**src/rtl/clk_div_prog.sv**
```systemverilog
// clk_div_prog: programmable 50%-duty clock divider with glitch-free
// run-time divisor changes, clean low-phase start/stop, a rising-edge strobe
// and a running status.
// Optional feature macro: CLKDIV_TICK_FALL_EN adds the tick_fall output, a
// one-cycle strobe in the first cycle clk_out is low after each falling toggle.
module clk_div_prog #(
  parameter int CLK_HZ = 100000000,
  parameter int OUT_HZ = 10000,
  parameter int CNT_W  = 16
) (
  input  logic             clk,
  input  logic             rst,
  input  logic             en,
  input  logic             div_we,
  input  logic [CNT_W-1:0] div_half,
  output logic             clk_out,
  output logic             tick_rise,
  output logic             running,
`ifdef CLKDIV_TICK_FALL_EN
  output logic             tick_fall,
`endif
  output logic             pend
);

  localparam int DEF_HALF = CLK_HZ / (2 * OUT_HZ);

  // The default half-period must be representable and non-zero.
  if ((DEF_HALF < 1) || (longint'(DEF_HALF) > ((longint'(1) << CNT_W) - 1))) begin : g_bad_def_half
    $error("clk_div_prog: DEF_HALF=%0d out of range for CNT_W=%0d", DEF_HALF, CNT_W);
  end

  localparam logic [CNT_W-1:0] DEF_HALF_V = CNT_W'(DEF_HALF);

  localparam logic [0:0] ST_IDLE = 1'b0;
  localparam logic [0:0] ST_RUN  = 1'b1;

  // A zero half-period has no meaning; the fastest legal rate is half=1.
  function automatic logic [CNT_W-1:0] clamp_half(input logic [CNT_W-1:0] v);
    return (v == '0) ? CNT_W'(1) : v;
  endfunction

  logic [CNT_W-1:0] r_cnt;
  logic [CNT_W-1:0] r_half_cur;
  logic [CNT_W-1:0] r_half_pend;
  logic             r_pend;
  logic             r_clk_out;
  logic [0:0]       r_state;
  logic             r_tick_rise;

  logic [CNT_W-1:0] w_wr_half;
  logic             w_run;
  logic             w_tc;
  logic             w_stop_low;
  logic             w_rise;
  logic             w_fall;

  logic [CNT_W-1:0] w_cnt_nxt;
  logic [CNT_W-1:0] w_half_cur_nxt;
  logic [CNT_W-1:0] w_half_pend_nxt;
  logic             w_pend_nxt;
  logic             w_clk_nxt;
  logic [0:0]       w_state_nxt;

  assign w_wr_half  = clamp_half(div_half);
  assign w_run      = (r_state == ST_RUN);
  assign w_tc       = (r_cnt == (r_half_cur - CNT_W'(1)));
  // Stopping from the low phase is immediate; from the high phase it waits
  // for the terminal count so the last high pulse is never truncated.
  assign w_stop_low = w_run && !en && !r_clk_out;
  assign w_rise     = w_run && w_tc && !r_clk_out && en;
  assign w_fall     = w_run && w_tc && r_clk_out;

  // Next-state logic for the counter, output phase, divisor and run state.
  always_comb begin
    w_state_nxt     = r_state;
    w_cnt_nxt       = r_cnt;
    w_clk_nxt       = r_clk_out;
    w_half_cur_nxt  = r_half_cur;
    w_half_pend_nxt = r_half_pend;
    w_pend_nxt      = r_pend;
    case (r_state)
      ST_IDLE: begin
        w_cnt_nxt = '0;
        w_clk_nxt = 1'b0;
        if (en) begin
          w_state_nxt = ST_RUN;
        end
        // No output activity to disturb, so divisors take effect at once.
        if (div_we) begin
          w_half_cur_nxt  = w_wr_half;
          w_half_pend_nxt = w_wr_half;
          w_pend_nxt      = 1'b0;
        end else if (r_pend) begin
          w_half_cur_nxt = r_half_pend;
          w_pend_nxt     = 1'b0;
        end
      end
      default: begin
        if (w_stop_low) begin
          w_state_nxt = ST_IDLE;
          w_cnt_nxt   = '0;
        end else if (w_tc) begin
          w_cnt_nxt = '0;
          w_clk_nxt = !r_clk_out;
          if (r_clk_out) begin
            if (!en) begin
              w_state_nxt = ST_IDLE;
            end
            // Falling toggle: the only safe point to switch the half-period.
            // It uses the pending state from before any write this cycle.
            if (r_pend) begin
              w_half_cur_nxt = r_half_pend;
              w_pend_nxt     = 1'b0;
            end
          end
        end else begin
          w_cnt_nxt = r_cnt + CNT_W'(1);
        end
        // A write while running is parked until the next falling toggle.
        if (div_we) begin
          w_half_pend_nxt = w_wr_half;
          w_pend_nxt      = 1'b1;
        end
      end
    endcase
  end

  // State registers; reset clears everything, including a parked divisor.
  always_ff @(posedge clk or posedge rst) begin
    if (rst) begin
      r_state     <= ST_IDLE;
      r_cnt       <= '0;
      r_clk_out   <= 1'b0;
      r_half_cur  <= DEF_HALF_V;
      r_half_pend <= DEF_HALF_V;
      r_pend      <= 1'b0;
      r_tick_rise <= 1'b0;
    end else begin
      r_state     <= w_state_nxt;
      r_cnt       <= w_cnt_nxt;
      r_clk_out   <= w_clk_nxt;
      r_half_cur  <= w_half_cur_nxt;
      r_half_pend <= w_half_pend_nxt;
      r_pend      <= w_pend_nxt;
      r_tick_rise <= w_rise;
    end
  end

`ifdef CLKDIV_TICK_FALL_EN
  logic r_tick_fall;

  // Falling strobe, including the toggle that ends a high-phase stop.
  always_ff @(posedge clk or posedge rst) begin
    if (rst) begin
      r_tick_fall <= 1'b0;
    end else begin
      r_tick_fall <= w_fall;
    end
  end

  assign tick_fall = r_tick_fall;
`else
  logic w_fall_unused;
  assign w_fall_unused = w_fall;
`endif

  assign clk_out   = r_clk_out;
  assign tick_rise = r_tick_rise;
  assign running   = (r_state == ST_RUN);
  assign pend      = r_pend;

endmodule

```
**config.mk**
```make
export PLATFORM = ihp-sg13g2
export DESIGN_NAME = clk_div_prog
export DESIGN_NICKNAME = d
export VERILOG_FILES = /design/src/rtl/clk_div_prog.sv
export SDC_FILE = /design/constraint.sdc
export NUM_CORES = 1
export LEC_CHECK = 0
export ABC_AREA = 1
export CAP_MARGIN = 10
export CORE_UTILIZATION = 55
export CTS_CLUSTER_DIAMETER = 60
export CTS_CLUSTER_SIZE = 4
export DETAILED_ROUTE_END_ITERATION = 10
export DONT_BUFFER_PORTS = 1
export PLACE_DENSITY = 0.7
export SLEW_MARGIN = 20
export SYNTH_ARGS = -nofsm -noshare
export SYNTH_HDL_FRONTEND = slang
export SYNTH_SLANG_ARGS = --single-unit
```
**constraint.sdc**
```tcl
create_clock -name clk -period 5 [get_ports clk]
set_input_delay 0.25 -clock clk [delete_from_list [all_inputs] [get_ports clk]]
set_output_delay 0.25 -clock clk [all_outputs]
set_load 0.02 [all_outputs]
```
**ihp-sg13g2_excerpts/config.mk**
```make
# From ihp-sg13g2/config.mk (excerpt)
# A value set with ?= is a default, which the design's own settings replace.
export DONT_USE_CELLS += \
sg13g2_lgcp_1 \
sg13g2_sighold \
sg13g2_slgcp_1 \
sg13g2_dfrbp_2
export MIN_ROUTING_LAYER    ?= Metal2
export MAX_ROUTING_LAYER    ?= Metal5
```
**ihp-sg13g2_excerpts/tech.lef**
```lef
# From ihp-sg13g2/lef/sg13g2_tech.lef (excerpt)
LAYER Metal2
  TYPE ROUTING ;
  DIRECTION VERTICAL ;
  PITCH 0.48 ;
  WIDTH 0.20 ;
END Metal2
LAYER Metal3
  TYPE ROUTING ;
  DIRECTION HORIZONTAL ;
  PITCH 0.42 ;
  WIDTH 0.20 ;
END Metal3
LAYER Metal4
  TYPE ROUTING ;
  DIRECTION VERTICAL ;
  PITCH 0.48 ;
  WIDTH 0.20 ;
END Metal4
LAYER Metal5
  TYPE ROUTING ;
  DIRECTION HORIZONTAL ;
  PITCH 0.42 ;
  WIDTH 0.20 ;
END Metal5
# From ihp-sg13g2/lef/sg13g2_stdcell.lef (excerpt)
SITE CoreSite
  CLASS CORE ;
  SIZE 0.48 BY 3.78 ;
END CoreSite
```
**ihp-sg13g2_excerpts/setRC.tcl**
```tcl
# From ihp-sg13g2/setRC.tcl (excerpt)
# Resistance in kohm and capacitance in pF, per um of wire. Final timing uses extracted values instead.
set_layer_rc -layer Metal2 -resistance 2.53519E-03 -capacitance 1.69121E-04
set_layer_rc -layer Metal3 -resistance 1.54329E-03 -capacitance 1.82832E-04
set_layer_rc -layer Metal4 -resistance 6.31424E-04 -capacitance 1.66454E-04
set_layer_rc -layer Metal5 -resistance 6.84051E-04 -capacitance 8.57431E-05
set_wire_rc -signal -resistance 2.07259E-03 -capacitance 1.73072E-04
set_wire_rc -clock -resistance 2.48603E-03 -capacitance 1.44812E-04
```
**ihp-sg13g2_excerpts/cells.lib**
```liberty
/* Excerpt of the cell library that the flow read, with its values unchanged. Cells: for some kinds
   of gate, the type with the most instances after synthesis (run 1). Some cells of the worst setup
   path after synthesis (run 1) are included. Some of that path's arcs have their delay table, in
   full. Where several tables fit an arc's edges, the slowest sets its delay; tables that set no
   delay on this path are left out. Further tables are examples, with their first few index points
   only. Everything else is left out. */
/* ihp-sg13g2/lib/sg13g2_stdcell_typ_1p20V_25C.lib */
library (sg13g2_stdcell_typ_1p20V_25C) {
  delay_model : table_lookup;
  capacitive_load_unit (1,pf);
  leakage_power_unit : "1pW";
  time_unit : "1ns";
  voltage_unit : "1V";
  nom_temperature : 25;
  nom_voltage : 1.2;
  operating_conditions (sg13g2_stdcell_typ_1p20V_25C) {
    process : 1;
    temperature : 25;
    voltage : 1.2;
  }
  power_lut_template (POWER_7x7ds1) {
    variable_1 : input_transition_time;
    variable_2 : total_output_net_capacitance;
  }
  lu_table_template (TIMING_DELAY_7x7ds1) {
    variable_1 : input_net_transition;
    variable_2 : total_output_net_capacitance;
  }
  power_lut_template (passive_POWER_7x1ds1) {
    variable_1 : input_transition_time;
  }
  cell (sg13g2_a21oi_2) {
    area : 14.5152;
    pin (Y) {
      direction : "output";
      function : "!((A1*A2)+B1)";
      timing () {
        related_pin : "B1";
        timing_sense : negative_unate;
        timing_type : combinational;
        when : "(A1 * !A2)";
        cell_rise (TIMING_DELAY_7x7ds1) {
          index_1 ("0.0186, 0.0966, 0.174, 0.3294, 0.6408, 1.263, 2.5074");
          index_2 ("0.001, 0.0468, 0.078, 0.1296, 0.216, 0.36, 0.6");
          values ( \
            "0.0401992, 0.177198, 0.267732, 0.416975, 0.666553, 1.08196, 1.77466", \
            "0.0660543, 0.212434, 0.303201, 0.452871, 0.702881, 1.11871, 1.81278", \
            "0.0811689, 0.246335, 0.338157, 0.487712, 0.737717, 1.15453, 1.84717", \
            "0.101726, 0.305888, 0.406276, 0.560024, 0.810386, 1.22611, 1.91903", \
            "0.129708, 0.396979, 0.519972, 0.694218, 0.957056, 1.37613, 2.06865", \
            "0.166471, 0.522301, 0.680492, 0.899651, 1.20706, 1.66057, 2.36242", \
            "0.214104, 0.6855, 0.900527, 1.18816, 1.58371, 2.13, 2.91472" \
          );
        }
      }
    }
    pin (A1) {
      direction : "input";
      capacitance : 0.00581304;
      rise_capacitance : 0.00575811;
      fall_capacitance : 0.00586796;
    }
    pin (A2) {
      direction : "input";
      capacitance : 0.00608028;
      rise_capacitance : 0.00617136;
      fall_capacitance : 0.0059892;
    }
    pin (B1) {
      direction : "input";
      capacitance : 0.00564011;
      rise_capacitance : 0.00578165;
      fall_capacitance : 0.00549856;
    }
  }
  cell (sg13g2_dfrbpq_1) {
    area : 48.9888;
    cell_leakage_power : 510.516;
    pin (Q) {
      direction : "output";
      function : "IQ";
    }
    pin (CLK) {
      direction : "input";
      capacitance : 0.00276968;
      rise_capacitance : 0.00296935;
      fall_capacitance : 0.00253673;
      internal_power () {
        rise_power (passive_POWER_7x1ds1) {
          index_1 ("0.0186, 0.0966, 0.174");
          values ( \
            "0.0110468, 0.0106605, 0.0106869" \
          );
        }
      }
    }
    pin (D) {
      direction : "input";
      capacitance : 0.00141962;
      rise_capacitance : 0.00140953;
      fall_capacitance : 0.00142972;
    }
    pin (RESET_B) {
      direction : "input";
      capacitance : 0.00508666;
      rise_capacitance : 0.00509659;
      fall_capacitance : 0.00507838;
    }
    ff (IQ,IQN) {
      clear : "RESET_B'";
      clocked_on : "CLK";
      next_state : "D";
    }
  }
  cell (sg13g2_inv_1) {
    area : 5.4432;
    cell_leakage_power : 63.0032;
    pin (Y) {
      direction : "output";
      function : "!(A)";
    }
    pin (A) {
      direction : "input";
      capacitance : 0.00286745;
      rise_capacitance : 0.0029192;
      fall_capacitance : 0.00281571;
    }
  }
  cell (sg13g2_nand2_1) {
    area : 7.2576;
    cell_leakage_power : 81.2456;
    pin (Y) {
      direction : "output";
      function : "!(A*B)";
      internal_power () {
        related_pin : "B";
        rise_power (POWER_7x7ds1) {
          index_1 ("0.0186, 0.0966, 0.174");
          index_2 ("0.001, 0.0234");
          values ( \
            "0.00191815, 0.00206323", \
            "0.00176814, 0.00192937", \
            "0.00188254, 0.00186873" \
          );
        }
      }
    }
    pin (A) {
      direction : "input";
      capacitance : 0.00288593;
      rise_capacitance : 0.00292764;
      fall_capacitance : 0.00284422;
    }
    pin (B) {
      direction : "input";
      capacitance : 0.00297812;
      rise_capacitance : 0.00309603;
      fall_capacitance : 0.0028602;
    }
  }
  cell (sg13g2_nand2_2) {
    area : 10.8864;
    pin (Y) {
      direction : "output";
      function : "!(A*B)";
      timing () {
        related_pin : "A";
        timing_sense : negative_unate;
        timing_type : combinational;
        cell_fall (TIMING_DELAY_7x7ds1) {
          index_1 ("0.0186, 0.0966, 0.174, 0.3294, 0.6408, 1.263, 2.5074");
          index_2 ("0.001, 0.0468, 0.078, 0.1296, 0.216, 0.36, 0.6");
          values ( \
            "0.027759, 0.128487, 0.194985, 0.3049, 0.488909, 0.795165, 1.30555", \
            "0.0486642, 0.169885, 0.237191, 0.347275, 0.531201, 0.837848, 1.34838", \
            "0.0604594, 0.205843, 0.277278, 0.388975, 0.572965, 0.879277, 1.39052", \
            "0.0763355, 0.262417, 0.345925, 0.467489, 0.655471, 0.962134, 1.4726", \
            "0.099341, 0.346731, 0.452737, 0.598365, 0.809961, 1.12933, 1.64114", \
            "0.131764, 0.467953, 0.607116, 0.796369, 1.05556, 1.42464, 1.97195", \
            "0.178595, 0.631576, 0.82412, 1.07624, 1.41814, 1.88283, 2.53313" \
          );
        }
      }
    }
    pin (A) {
      direction : "input";
      capacitance : 0.00559162;
      rise_capacitance : 0.00568422;
      fall_capacitance : 0.00549903;
    }
    pin (B) {
      direction : "input";
      capacitance : 0.00571313;
      rise_capacitance : 0.00595231;
      fall_capacitance : 0.00547395;
    }
  }
  cell (sg13g2_nor2_1) {
    area : 7.2576;
    cell_leakage_power : 82.9235;
    pin (Y) {
      direction : "output";
      function : "!(A+B)";
    }
    pin (A) {
      direction : "input";
      capacitance : 0.00304068;
      rise_capacitance : 0.00301218;
      fall_capacitance : 0.00306918;
    }
    pin (B) {
      direction : "input";
      capacitance : 0.00291906;
      rise_capacitance : 0.00299277;
      fall_capacitance : 0.00284534;
    }
  }
  cell (sg13g2_nor3_2) {
    area : 16.3296;
    pin (Y) {
      direction : "output";
      function : "!(A+B+C)";
      timing () {
        related_pin : "C";
        timing_sense : negative_unate;
        timing_type : combinational;
        cell_rise (TIMING_DELAY_7x7ds1) {
          index_1 ("0.0186, 0.0966, 0.174, 0.3294, 0.6408, 1.263, 2.5074");
          index_2 ("0.001, 0.0468, 0.078, 0.1296, 0.216, 0.36, 0.6");
          values ( \
            "0.0462979, 0.253526, 0.390759, 0.617562, 0.997037, 1.62928, 2.68308", \
            "0.0695274, 0.282839, 0.420789, 0.648393, 1.02916, 1.66096, 2.71514", \
            "0.0837911, 0.313448, 0.451341, 0.678827, 1.05892, 1.69223, 2.74592", \
            "0.103388, 0.372808, 0.514885, 0.74282, 1.1224, 1.75539, 2.80949", \
            "0.131708, 0.469908, 0.631673, 0.872589, 1.25616, 1.88833, 2.94145", \
            "0.171893, 0.606864, 0.806901, 1.08925, 1.50625, 2.1514, 3.20189", \
            "0.229713, 0.794729, 1.05377, 1.40776, 1.91268, 2.63493, 3.73142" \
          );
        }
      }
    }
    pin (A) {
      direction : "input";
      capacitance : 0.00575969;
      rise_capacitance : 0.00569391;
      fall_capacitance : 0.00582547;
    }
    pin (B) {
      direction : "input";
      capacitance : 0.0057518;
      rise_capacitance : 0.00575015;
      fall_capacitance : 0.00575344;
    }
    pin (C) {
      direction : "input";
      capacitance : 0.00557185;
      rise_capacitance : 0.00574315;
      fall_capacitance : 0.00540054;
    }
  }
  cell (sg13g2_xnor2_1) {
    area : 14.5152;
    cell_leakage_power : 194.767;
    pin (Y) {
      direction : "output";
      function : "!(A^B)";
    }
    pin (A) {
      direction : "input";
      capacitance : 0.00562179;
      rise_capacitance : 0.00565498;
      fall_capacitance : 0.0055886;
    }
    pin (B) {
      direction : "input";
      capacitance : 0.00508831;
      rise_capacitance : 0.00510961;
      fall_capacitance : 0.00506701;
    }
  }
}
```
**The excerpt's cells in the synthesized netlist (run 1)**

Cells by type:

| library cell | number | total area (µm²) |
|---|---|---|
| nand2_1 | 70 | 508.0 |
| dfrbpq_1 | 52 | 2547.4 |
| inv_1 | 41 | 223.2 |
| nor2_1 | 39 | 283.0 |
| xnor2_1 | 27 | 391.9 |
| nand2_2 | 22 | 239.5 |
| nor3_2 | 2 | 32.7 |
| a21oi_2 | 1 | 14.5 |
| types not in the excerpt (16) | 107 | 1057.6 |
| total | 361 | 5297.9 |

**Worst setup path after synthesis (run 1), arc by arc**

OpenSTA, ideal clock, no wires.

- Path type: reg-to-reg
- Launch clock arrival: 0.0000 ns

Arcs:

| library cell | timing arc | transitions | input transition (ns) | fanout | load capacitance (pF) | cell delay (ns) |
|---|---|---|---|---|---|---|
| dfrbpq_1 | CLK->Q | rise->fall | 0.0000 | 5 | 0.0206 | 0.1932 |
| nor2_2 | A->Y | fall->rise | 0.0706 | 4 | 0.0139 | 0.0961 |
| nand4_1 | A->Y | rise->fall | 0.0813 | 4 | 0.0140 | 0.1850 |
| nor3_2 | C->Y | fall->rise | 0.1899 | 4 | 0.0139 | 0.1514 |
| nand4_1 | A->Y | rise->fall | 0.1436 | 4 | 0.0140 | 0.2078 |
| nor3_2 | C->Y | fall->rise | 0.1979 | 2 | 0.0058 | 0.1116 |
| nand4_1 | A->Y | rise->fall | 0.0992 | 3 | 0.0108 | 0.1658 |
| xnor2_1 | B->Y | fall->fall | 0.1604 | 1 | 0.0055 | 0.1401 |
| a21oi_2 | B1->Y | fall->rise | 0.0588 | 1 | 0.0060 | 0.0688 |
| nand2_2 | B->Y | rise->fall | 0.0570 | 4 | 0.0143 | 0.0761 |
| nand2_2 | A->Y | fall->rise | 0.0624 | 9 | 0.0257 | 0.0738 |
| nand3_1 | A->Y | rise->fall | 0.0830 | 1 | 0.0036 | 0.0815 |
| buf_4 | A->X | fall->fall | 0.0678 | 7 | 0.0255 | 0.1032 |
| buf_8 | A->X | fall->fall | 0.0356 | 10 | 0.0550 | 0.0902 |
| nand2_2 | A->Y | fall->rise | 0.0364 | 1 | 0.0057 | 0.0320 |
| nand2_2 | A->Y | rise->fall | 0.0350 | 1 | 0.0014 | 0.0331 |

- Arrival time: 1.8100 ns
- Required time: 4.8816 ns
- Setup slack: 3.0716 ns

==> impl_metrics.py, run 1 <==
metrics = {
    "final_layout": {
        "antenna-diode-count": 0,
        "layout.cells.non_filler": 380,
        "layout-drive-gt1-share_pct": 9.21,
        "leading_cell_type_in_the_layout_fill_and_taps_excluded": "sg13g2_nand2_1",
        "final.fill_count": 518,
        "seqCellArea_mm2": 0.00255,
        "final_cell_mix": "sg13g2_nand2_1 (70), sg13g2_dfrbpq_1 (52), sg13g2_inv_1 (45)",
        "finalInstanceArea_mm2": 0.00545,
        "area.growth.synth_to_final_pct": 2.77,
        "fin_nets": 398,
        "final_core_util_pct": 59.1,
        "multi_input_comb_area_mm2": 0.00238,
    },
    "floorplan": {
        "ios": 24,
        "fp-row-count": 25,
        "design.die.area_mm2": 0.0177,
        "initial_standard_cell_utilization_of_the_core_pct": 57.5,
        "floorplan.tapcells": 0,
        "dieHeight_um": 133,
        "coreArea_mm2": 0.00921,
        "floorplan.die.width_um": 133,
    },
    "timing": {
        "rsz0062_at_grt": "false",
        "fanout_violations": 0,
        "final.setup.worst_slack_ps": 2640,
        "worst_clock_skew_ps": 4.00,
        "final_max_slew_viol_count": 0,
        "worst_pin_slew_ps": 247,
        "slew_headroom_pct": 90.2,
        "finalSetupViolations": 0,
        "achievable-frequency_mhz": 424,
        "final.min_clock_period_ps": 2360,
        "timing.setup.tns_ps": 0,
        "finalCritPeriodShare_pct": 47.1,
        "hold_viol": 0,
    },
    "worst_hold_path": {
        "hp_class": "input port to register",
        "hold_path_startpoint": "div_we",
    },
    "grt": {
        "global_route.usage.total_pct": 6.17,
        "overflow": 0,
        "grt_start_max_net_pins": 35,
        "grt_pass1_vias": 2213,
        "grt_antenna_before_repair": 0,
        "grt_first_pass_wirelength_um": 12600,
    },
    "route": {
        "drt.antenna.violating_nets": 0,
        "avgViaCountPerCell": 5.77,
        "vias": 2192,
        "drt_first_iter_violations": 73,
        "drt_pre_antenna_iters": 4,
        "detail_route.wirelength_um": 7380,
        "detail_route.drc_violations": 0,
        "routedWlPerCell_um": 19.4,
    },
    "clocking": {
        "cts.root.buffer_cell": "sg13g2_buf_4",
        "cts-buffers-inserted": 9,
        "cts_tree": "done",
        "htree_num_levels": 3,
        "post_cts_resize_count": 0,
        "worstSkewPairLatency_ps": 230,
        "clock_tree.buffer_depth": 2,
        "cts.clk_slew.worst_paths_ps": 50,
        "cts_post_setup_buffers_inserted": 0,
        "cts_hold_buffers": 0,
        "clock_sink_count": 52,
    },
    "placed_design": {
        "pre_cts_slack_ps": 2630,
        "portBuffers": 0,
        "post-place-cells": 367,
        "gpl.final_weighted_congestion": 0.516,
        "post_dp_cell_area_mm2": 0.00529,
        "dp.final_hpwl_um": 5820,
    },
    "logic_synthesis": {
        "syn-instance-count": 361,
        "synth_seq_cells": 52,
        "dominant_combinational_cell_family_by_area_after_synthesis": "simple AND/OR/NAND/NOR gates",
        "avg_cell_area_syn_um2": 14.7,
        "synthesis.nets": 381,
        "synth_compound_gate_area_share_pct": 7.02,
        "synth_xor_area_share_pct": 7.67,
        "yosysSeqAreaShare_pct": 48.1,
        "synth_simple_gate_area_share_pct": 30.3,
        "yosysWarningCount": 1,
        "syn-cell-area_mm2": 0.00530,
        "synth.area.mux_share_pct": 0,
        "netlist-cell-type-count": 24,
    },
    "run": {
        "reported_max_cap_violation_count": 0,
    },
    "worst_setup_path": {
        "critPathCaptureType": "register",
        "crit_type": "register to register",
        "critPathRequiredTime_ps": 5110,
        "crit_arrival_ps": 2470,
        "r2r-start": "r_half_cur[0]",
        "worst_setup_path_start_kind": "register",
        "startpoint": "r_half_cur[0]",
        "worstPathMaxFanout": 8,
    },
    "power_and_ir_drop": {
        "netSwitchingPower_w": 0.000109,
        "power.static_leakage_nw": 254,
        "pwr-share-seq_pct": 75.5,
        "power.combinational.fraction_pct": 2.8,
        "worst_ir_drop_vdd_mv": 0.792,
        "power_per_cell_area_mw_per_mm2": 136,
        "clock_power_share_pct": 21.8,
        "switching_share_pct": 14.6,
        "internal-power_w": 0.000634,
    },
    "status": {
        "outcome": "finished clean",
    },
}
## synth_stat cells, drive strengths merged
cell type / instances / share of area, %
xor2: 1 / 0.27
a21o: 1 / 0.24
nand3: 17 / 2.9
nand2: 92 / 14
o21ai: 20 / 3.4
xnor2: 27 / 7.4
a22oi: 5 / 1.0
nor2b: 6 / 1.0
nor3: 5 / 1.1
nand2b: 5 / 0.86
nor4: 3 / 0.62
a21oi: 13 / 2.3
nand4: 20 / 4.1
inv: 41 / 4.2
dfrbpq: 52 / 48
nor2: 40 / 5.5
buf: 13 / 2.7
## layer usage
layer / routed length, um / track usage (%)
Metal4: 52 / 0
Metal3: 3330 / 10.0
Metal5: 0 / 0
Metal2: 4000 / 15.3
## final timing paths
path | endpoint | slack (ps) | cells past startpoint
hold reg to reg | r_half_pend[15] | 300 | 2
min in group asynchronous | r_cnt[0] | 290 | 1
hold / removal | r_half_pend[8] | 90 | 1
setup reg to reg | r_half_cur[4] | 2640 | 15
max in group asynchronous | running | 3970 | 4
setup / recovery | r_half_cur[4] | 2640 | 15
## critical path: stages, from the launching register on
cell	delay (ps)
sg13g2_dfrbpq_1	230
sg13g2_nor2_2	110
sg13g2_nand4_1	220
sg13g2_nor3_2	180
sg13g2_nand4_1	260
sg13g2_nor3_2	130
sg13g2_nand3_1	130
sg13g2_nand2_1	80
sg13g2_xnor2_1	90
sg13g2_nor2b_1	120
sg13g2_nand2_2	100
sg13g2_nand2_2	60
sg13g2_buf_1	150
sg13g2_buf_1	180
sg13g2_nand4_1	150
sg13g2_nand2_2	60
## area by class of cell
cell class	count	area share, %
clock buffers	9	2.40
clock inverters	4	0.400
inverters	41	4.10
multi-input cells	255	43.8
flip-flops and latches	52	46.8
repair buffers	19	2.53
## state kept, by name, summed over array words and instances, names as in the netlist
register	count
r_cnt	16
r_half_cur	16
r_half_pend	16
clk_out	1
pend	1
running	1
tick_rise	1
## logic make-up after synthesis
logic type      count (synthesis)
simple gates                  188
buf+inv                        54
flops                          52
compound gates                 39
xor+xnor                       28
## per-stage QoR
step           total power, W  hold WS [ps]
6_report             0.000743          87.8
5_1_grt              0.000765          66.9
3_5_place_dp         0.000589           286
3_3_place_gp         0.000589           285
4_1_cts              0.000748          83.0
2_1_floorplan        0.000586           266
## power by group through the flow
stage	clock network, W	registers, W	logic (W)
6_report	0.000162	0.000561	0.0000208
5_1_grt	0.000181	0.000560	0.0000241
4_1_cts	0.000166	0.000560	0.0000210
3_5_place_dp	0	0.000568	0.0000209
3_3_place_gp	0	0.000568	0.0000207
2_1_floorplan	0	0.000568	0.0000177
No activity file was read; power rests on OpenSTA's default activity.
==> run 2, diff against run 1 <==
--- a/config.mk
+++ b/config.mk
@@ -12,7 +12,7 @@
 export CTS_CLUSTER_SIZE = 4
 export DETAILED_ROUTE_END_ITERATION = 10
 export DONT_BUFFER_PORTS = 1
-export PLACE_DENSITY = 0.7
+export PLACE_DENSITY = 0.73
 export SLEW_MARGIN = 20
 export SYNTH_ARGS = -nofsm -noshare
 export SYNTH_HDL_FRONTEND = slang
==> constraint.sdc (replaced) <==
create_clock -name clk -period 2.1 [get_ports clk]
set_input_delay 0.105 -clock clk [delete_from_list [all_inputs] [get_ports clk]]
set_output_delay 0.105 -clock clk [all_outputs]
set_load 0.02 [all_outputs]
==> impl_metrics.py, run 2 (synthesized netlist as in run 1, its figures left out) <==
metrics = {
    "status": {
        "outcome": "finished clean",
    },
    "final_layout": {
        "layout-drive-gt1-share_pct": 17.9,
        "finalInstanceArea_mm2": 0.00616,
        "final_cell_mix": "sg13g2_nand2_1 (62), sg13g2_dfrbpq_1 (51), sg13g2_inv_1 (44)",
        "area.growth.synth_to_final_pct": 16.2,
        "final.fill_count": 457,
        "layout_top_registers": "r_cnt (16), r_half_cur (16), r_half_pend (16)",
        "antenna-diode-count": 0,
        "fin_nets": 442,
        "leading_cell_type_in_the_layout_fill_and_taps_excluded": "sg13g2_nand2_1",
    },
    "grt": {
        "grt_start_max_net_pins": 23,
        "grt_antenna_before_repair": 0,
        "overflow": 0,
        "grt_pass1_vias": 2441,
        "grt_first_pass_wirelength_um": 13700,
        "global_route.usage.total_pct": 6.71,
    },
    "clocking": {
        "clock_sink_count": 52,
        "cts-buffers-inserted": 9,
        "cts.clk_slew.worst_paths_ps": 50,
        "worstSkewPairLatency_ps": 230,
        "cts.root.buffer_cell": "sg13g2_buf_4",
        "cts_tree": "done",
        "htree_num_levels": 3,
        "clock_tree.buffer_depth": 2,
    },
    "route": {
        "detail_route.drc_violations": 0,
        "routedWlPerCell_um": 20.5,
        "drt_first_iter_violations": 119,
        "metal4_wirelength_um": 130,
        "drt_pre_antenna_iters": 4,
        "drt.antenna.violating_nets": 0,
        "metal3WireLength_um": 3640,
        "avgViaCountPerCell": 5.76,
        "detail_route.wirelength_um": 8680,
        "metal2_length_um": 4910,
        "vias": 2443,
    },
    "floorplan": {
        "dieHeight_um": 133,
        "coreArea_mm2": 0.00921,
        "fp-row-count": 25,
        "design.die.area_mm2": 0.0177,
        "floorplan.die.width_um": 133,
        "initial_standard_cell_utilization_of_the_core_pct": 57.5,
        "floorplan.tapcells": 0,
        "ios": 24,
    },
    "worst_setup_path": {
        "worst_setup_path_start_kind": "register",
        "crit_slowest_cell": "sg13g2_dfrbpq_2",
        "critPathRequiredTime_ps": 2220,
        "critical_path_cell_sequence": "nor2_2, nand4_1, nor3_2, buf_1, buf_1, nand2_2, xnor2_1, xnor2_1, nand3_1, nor2b_2, nand3_1, nor2b_2, nand2_2, nand2_2, nand3_1, buf_2, nand2_1, nand2_1",
        "critPathCaptureType": "register",
        "worstPathMaxFanout": 6,
        "crit_type": "register to register",
        "max_stage_delay_ps": 210,
        "crit_arrival_ps": 2200,
    },
    "power_and_ir_drop": {
        "power_per_cell_area_mw_per_mm2": 293,
        "power.static_leakage_nw": 227,
        "worst_ir_drop_vdd_mv": 1.91,
    },
    "timing": {
        "hold_viol": 0,
        "final.hold.worst_slack_ps": 13.7,
        "timing.setup.tns_ps": 0,
        "final_max_slew_viol_count": 0,
        "finalCritPeriodShare_pct": 99.1,
        "fanout_violations": 0,
        "rsz0062_at_grt": "true",
        "slew_headroom_pct": 90.2,
        "achievable-frequency_mhz": 481,
        "worst_pin_slew_ps": 246,
        "finalSetupViolations": 0,
        "final.min_clock_period_ps": 2080,
        "final.setup.worst_slack_ps": 19.9,
        "worst_clock_skew_ps": 7.24,
    },
    "placed_design": {
        "gpl.final_weighted_congestion": 0.530,
        "post_dp_cell_area_mm2": 0.00534,
        "portBuffers": 0,
        "pre_cts_slack_ps": -20.4,
        "dp.final_hpwl_um": 5840,
    },
    "worst_hold_path": {
        "hp_class": "input port to register",
    },
    "run": {
        "reported_max_cap_violation_count": 0,
    },
}
==> run 2: cell count changes in the layout (fill, tap and decap cells not counted), sizes merged <==
cell,delta
dlygate4sd3,+21
buf,+23
==> run 2: metrics by stage <==
step                utilization (%)  std cells  total power, W
floorplan                         -        361         0.00139
global placement               58.0        372         0.00140
detailed placement             58.0        372         0.00140
CTS                            63.6        409         0.00181
global route                   66.9        424         0.00186
finish                         66.9        424         0.00180
==> run 2: power by group <==
group	internal, W	switching, W
logic	0.0000437	0.0000408
clock network	0.000164	0.000217
registers	0.00133	0.00000604
total	0.00154	0.000264
==> run 2: worst paths after layout <==
| path | slack (ps) | depth (start not counted) | to | start |
|---|---|---|---|---|
| max reg2reg | 20 | 18 | r_half_cur[11] | r_half_cur[1] |
| min | 10 | 2 | r_half_pend[11] | div_half[11] |
| max | 20 | 18 | r_half_cur[11] | r_half_cur[1] |
| min reg2reg | 300 | 2 | r_half_pend[6] | r_half_pend[6] |
| max in group asynchronous | 1470 | 3 | r_half_pend[14] | rst |
| min in group asynchronous | 140 | 1 | r_half_cur[10] | rst |
==> run 2: final cells by class <==
type                    instances  area (um2)  area share, %
inverters                      41         225           3.65
flip-flops and latches         52        2550           41.4
clock buffers                   9         131           2.12
repair buffers                 63         742           12.1
multi-input cells             255        2490           40.4
clock inverters                 4        21.8          0.354
==> run 2: per-layer routing <==
metal,part of all wire (%),global-route usage (%),vias to the layer above
Metal5,0,0,-
Metal4,1.5,0,0
Metal3,42,10.2,21
Metal2,57,17.5,1092
Metal1,-,-,1330
==> run 2: critical path: cells and delay by family (launching register included) <==
kind          cells  cell delay (ps)
xor+xnor          2              210
buf+inv           3              330
flops             1              210
simple gates     13             1200
==> run 2: timing repair <==
action,4_1_cts,5_1_grt
pin swaps,1,11
hold buffers,21,0
setup buffers,3,13
setup endpoints to repair,11,36
gates resized for setup,0,44
endpoints found under the hold margin,18,0
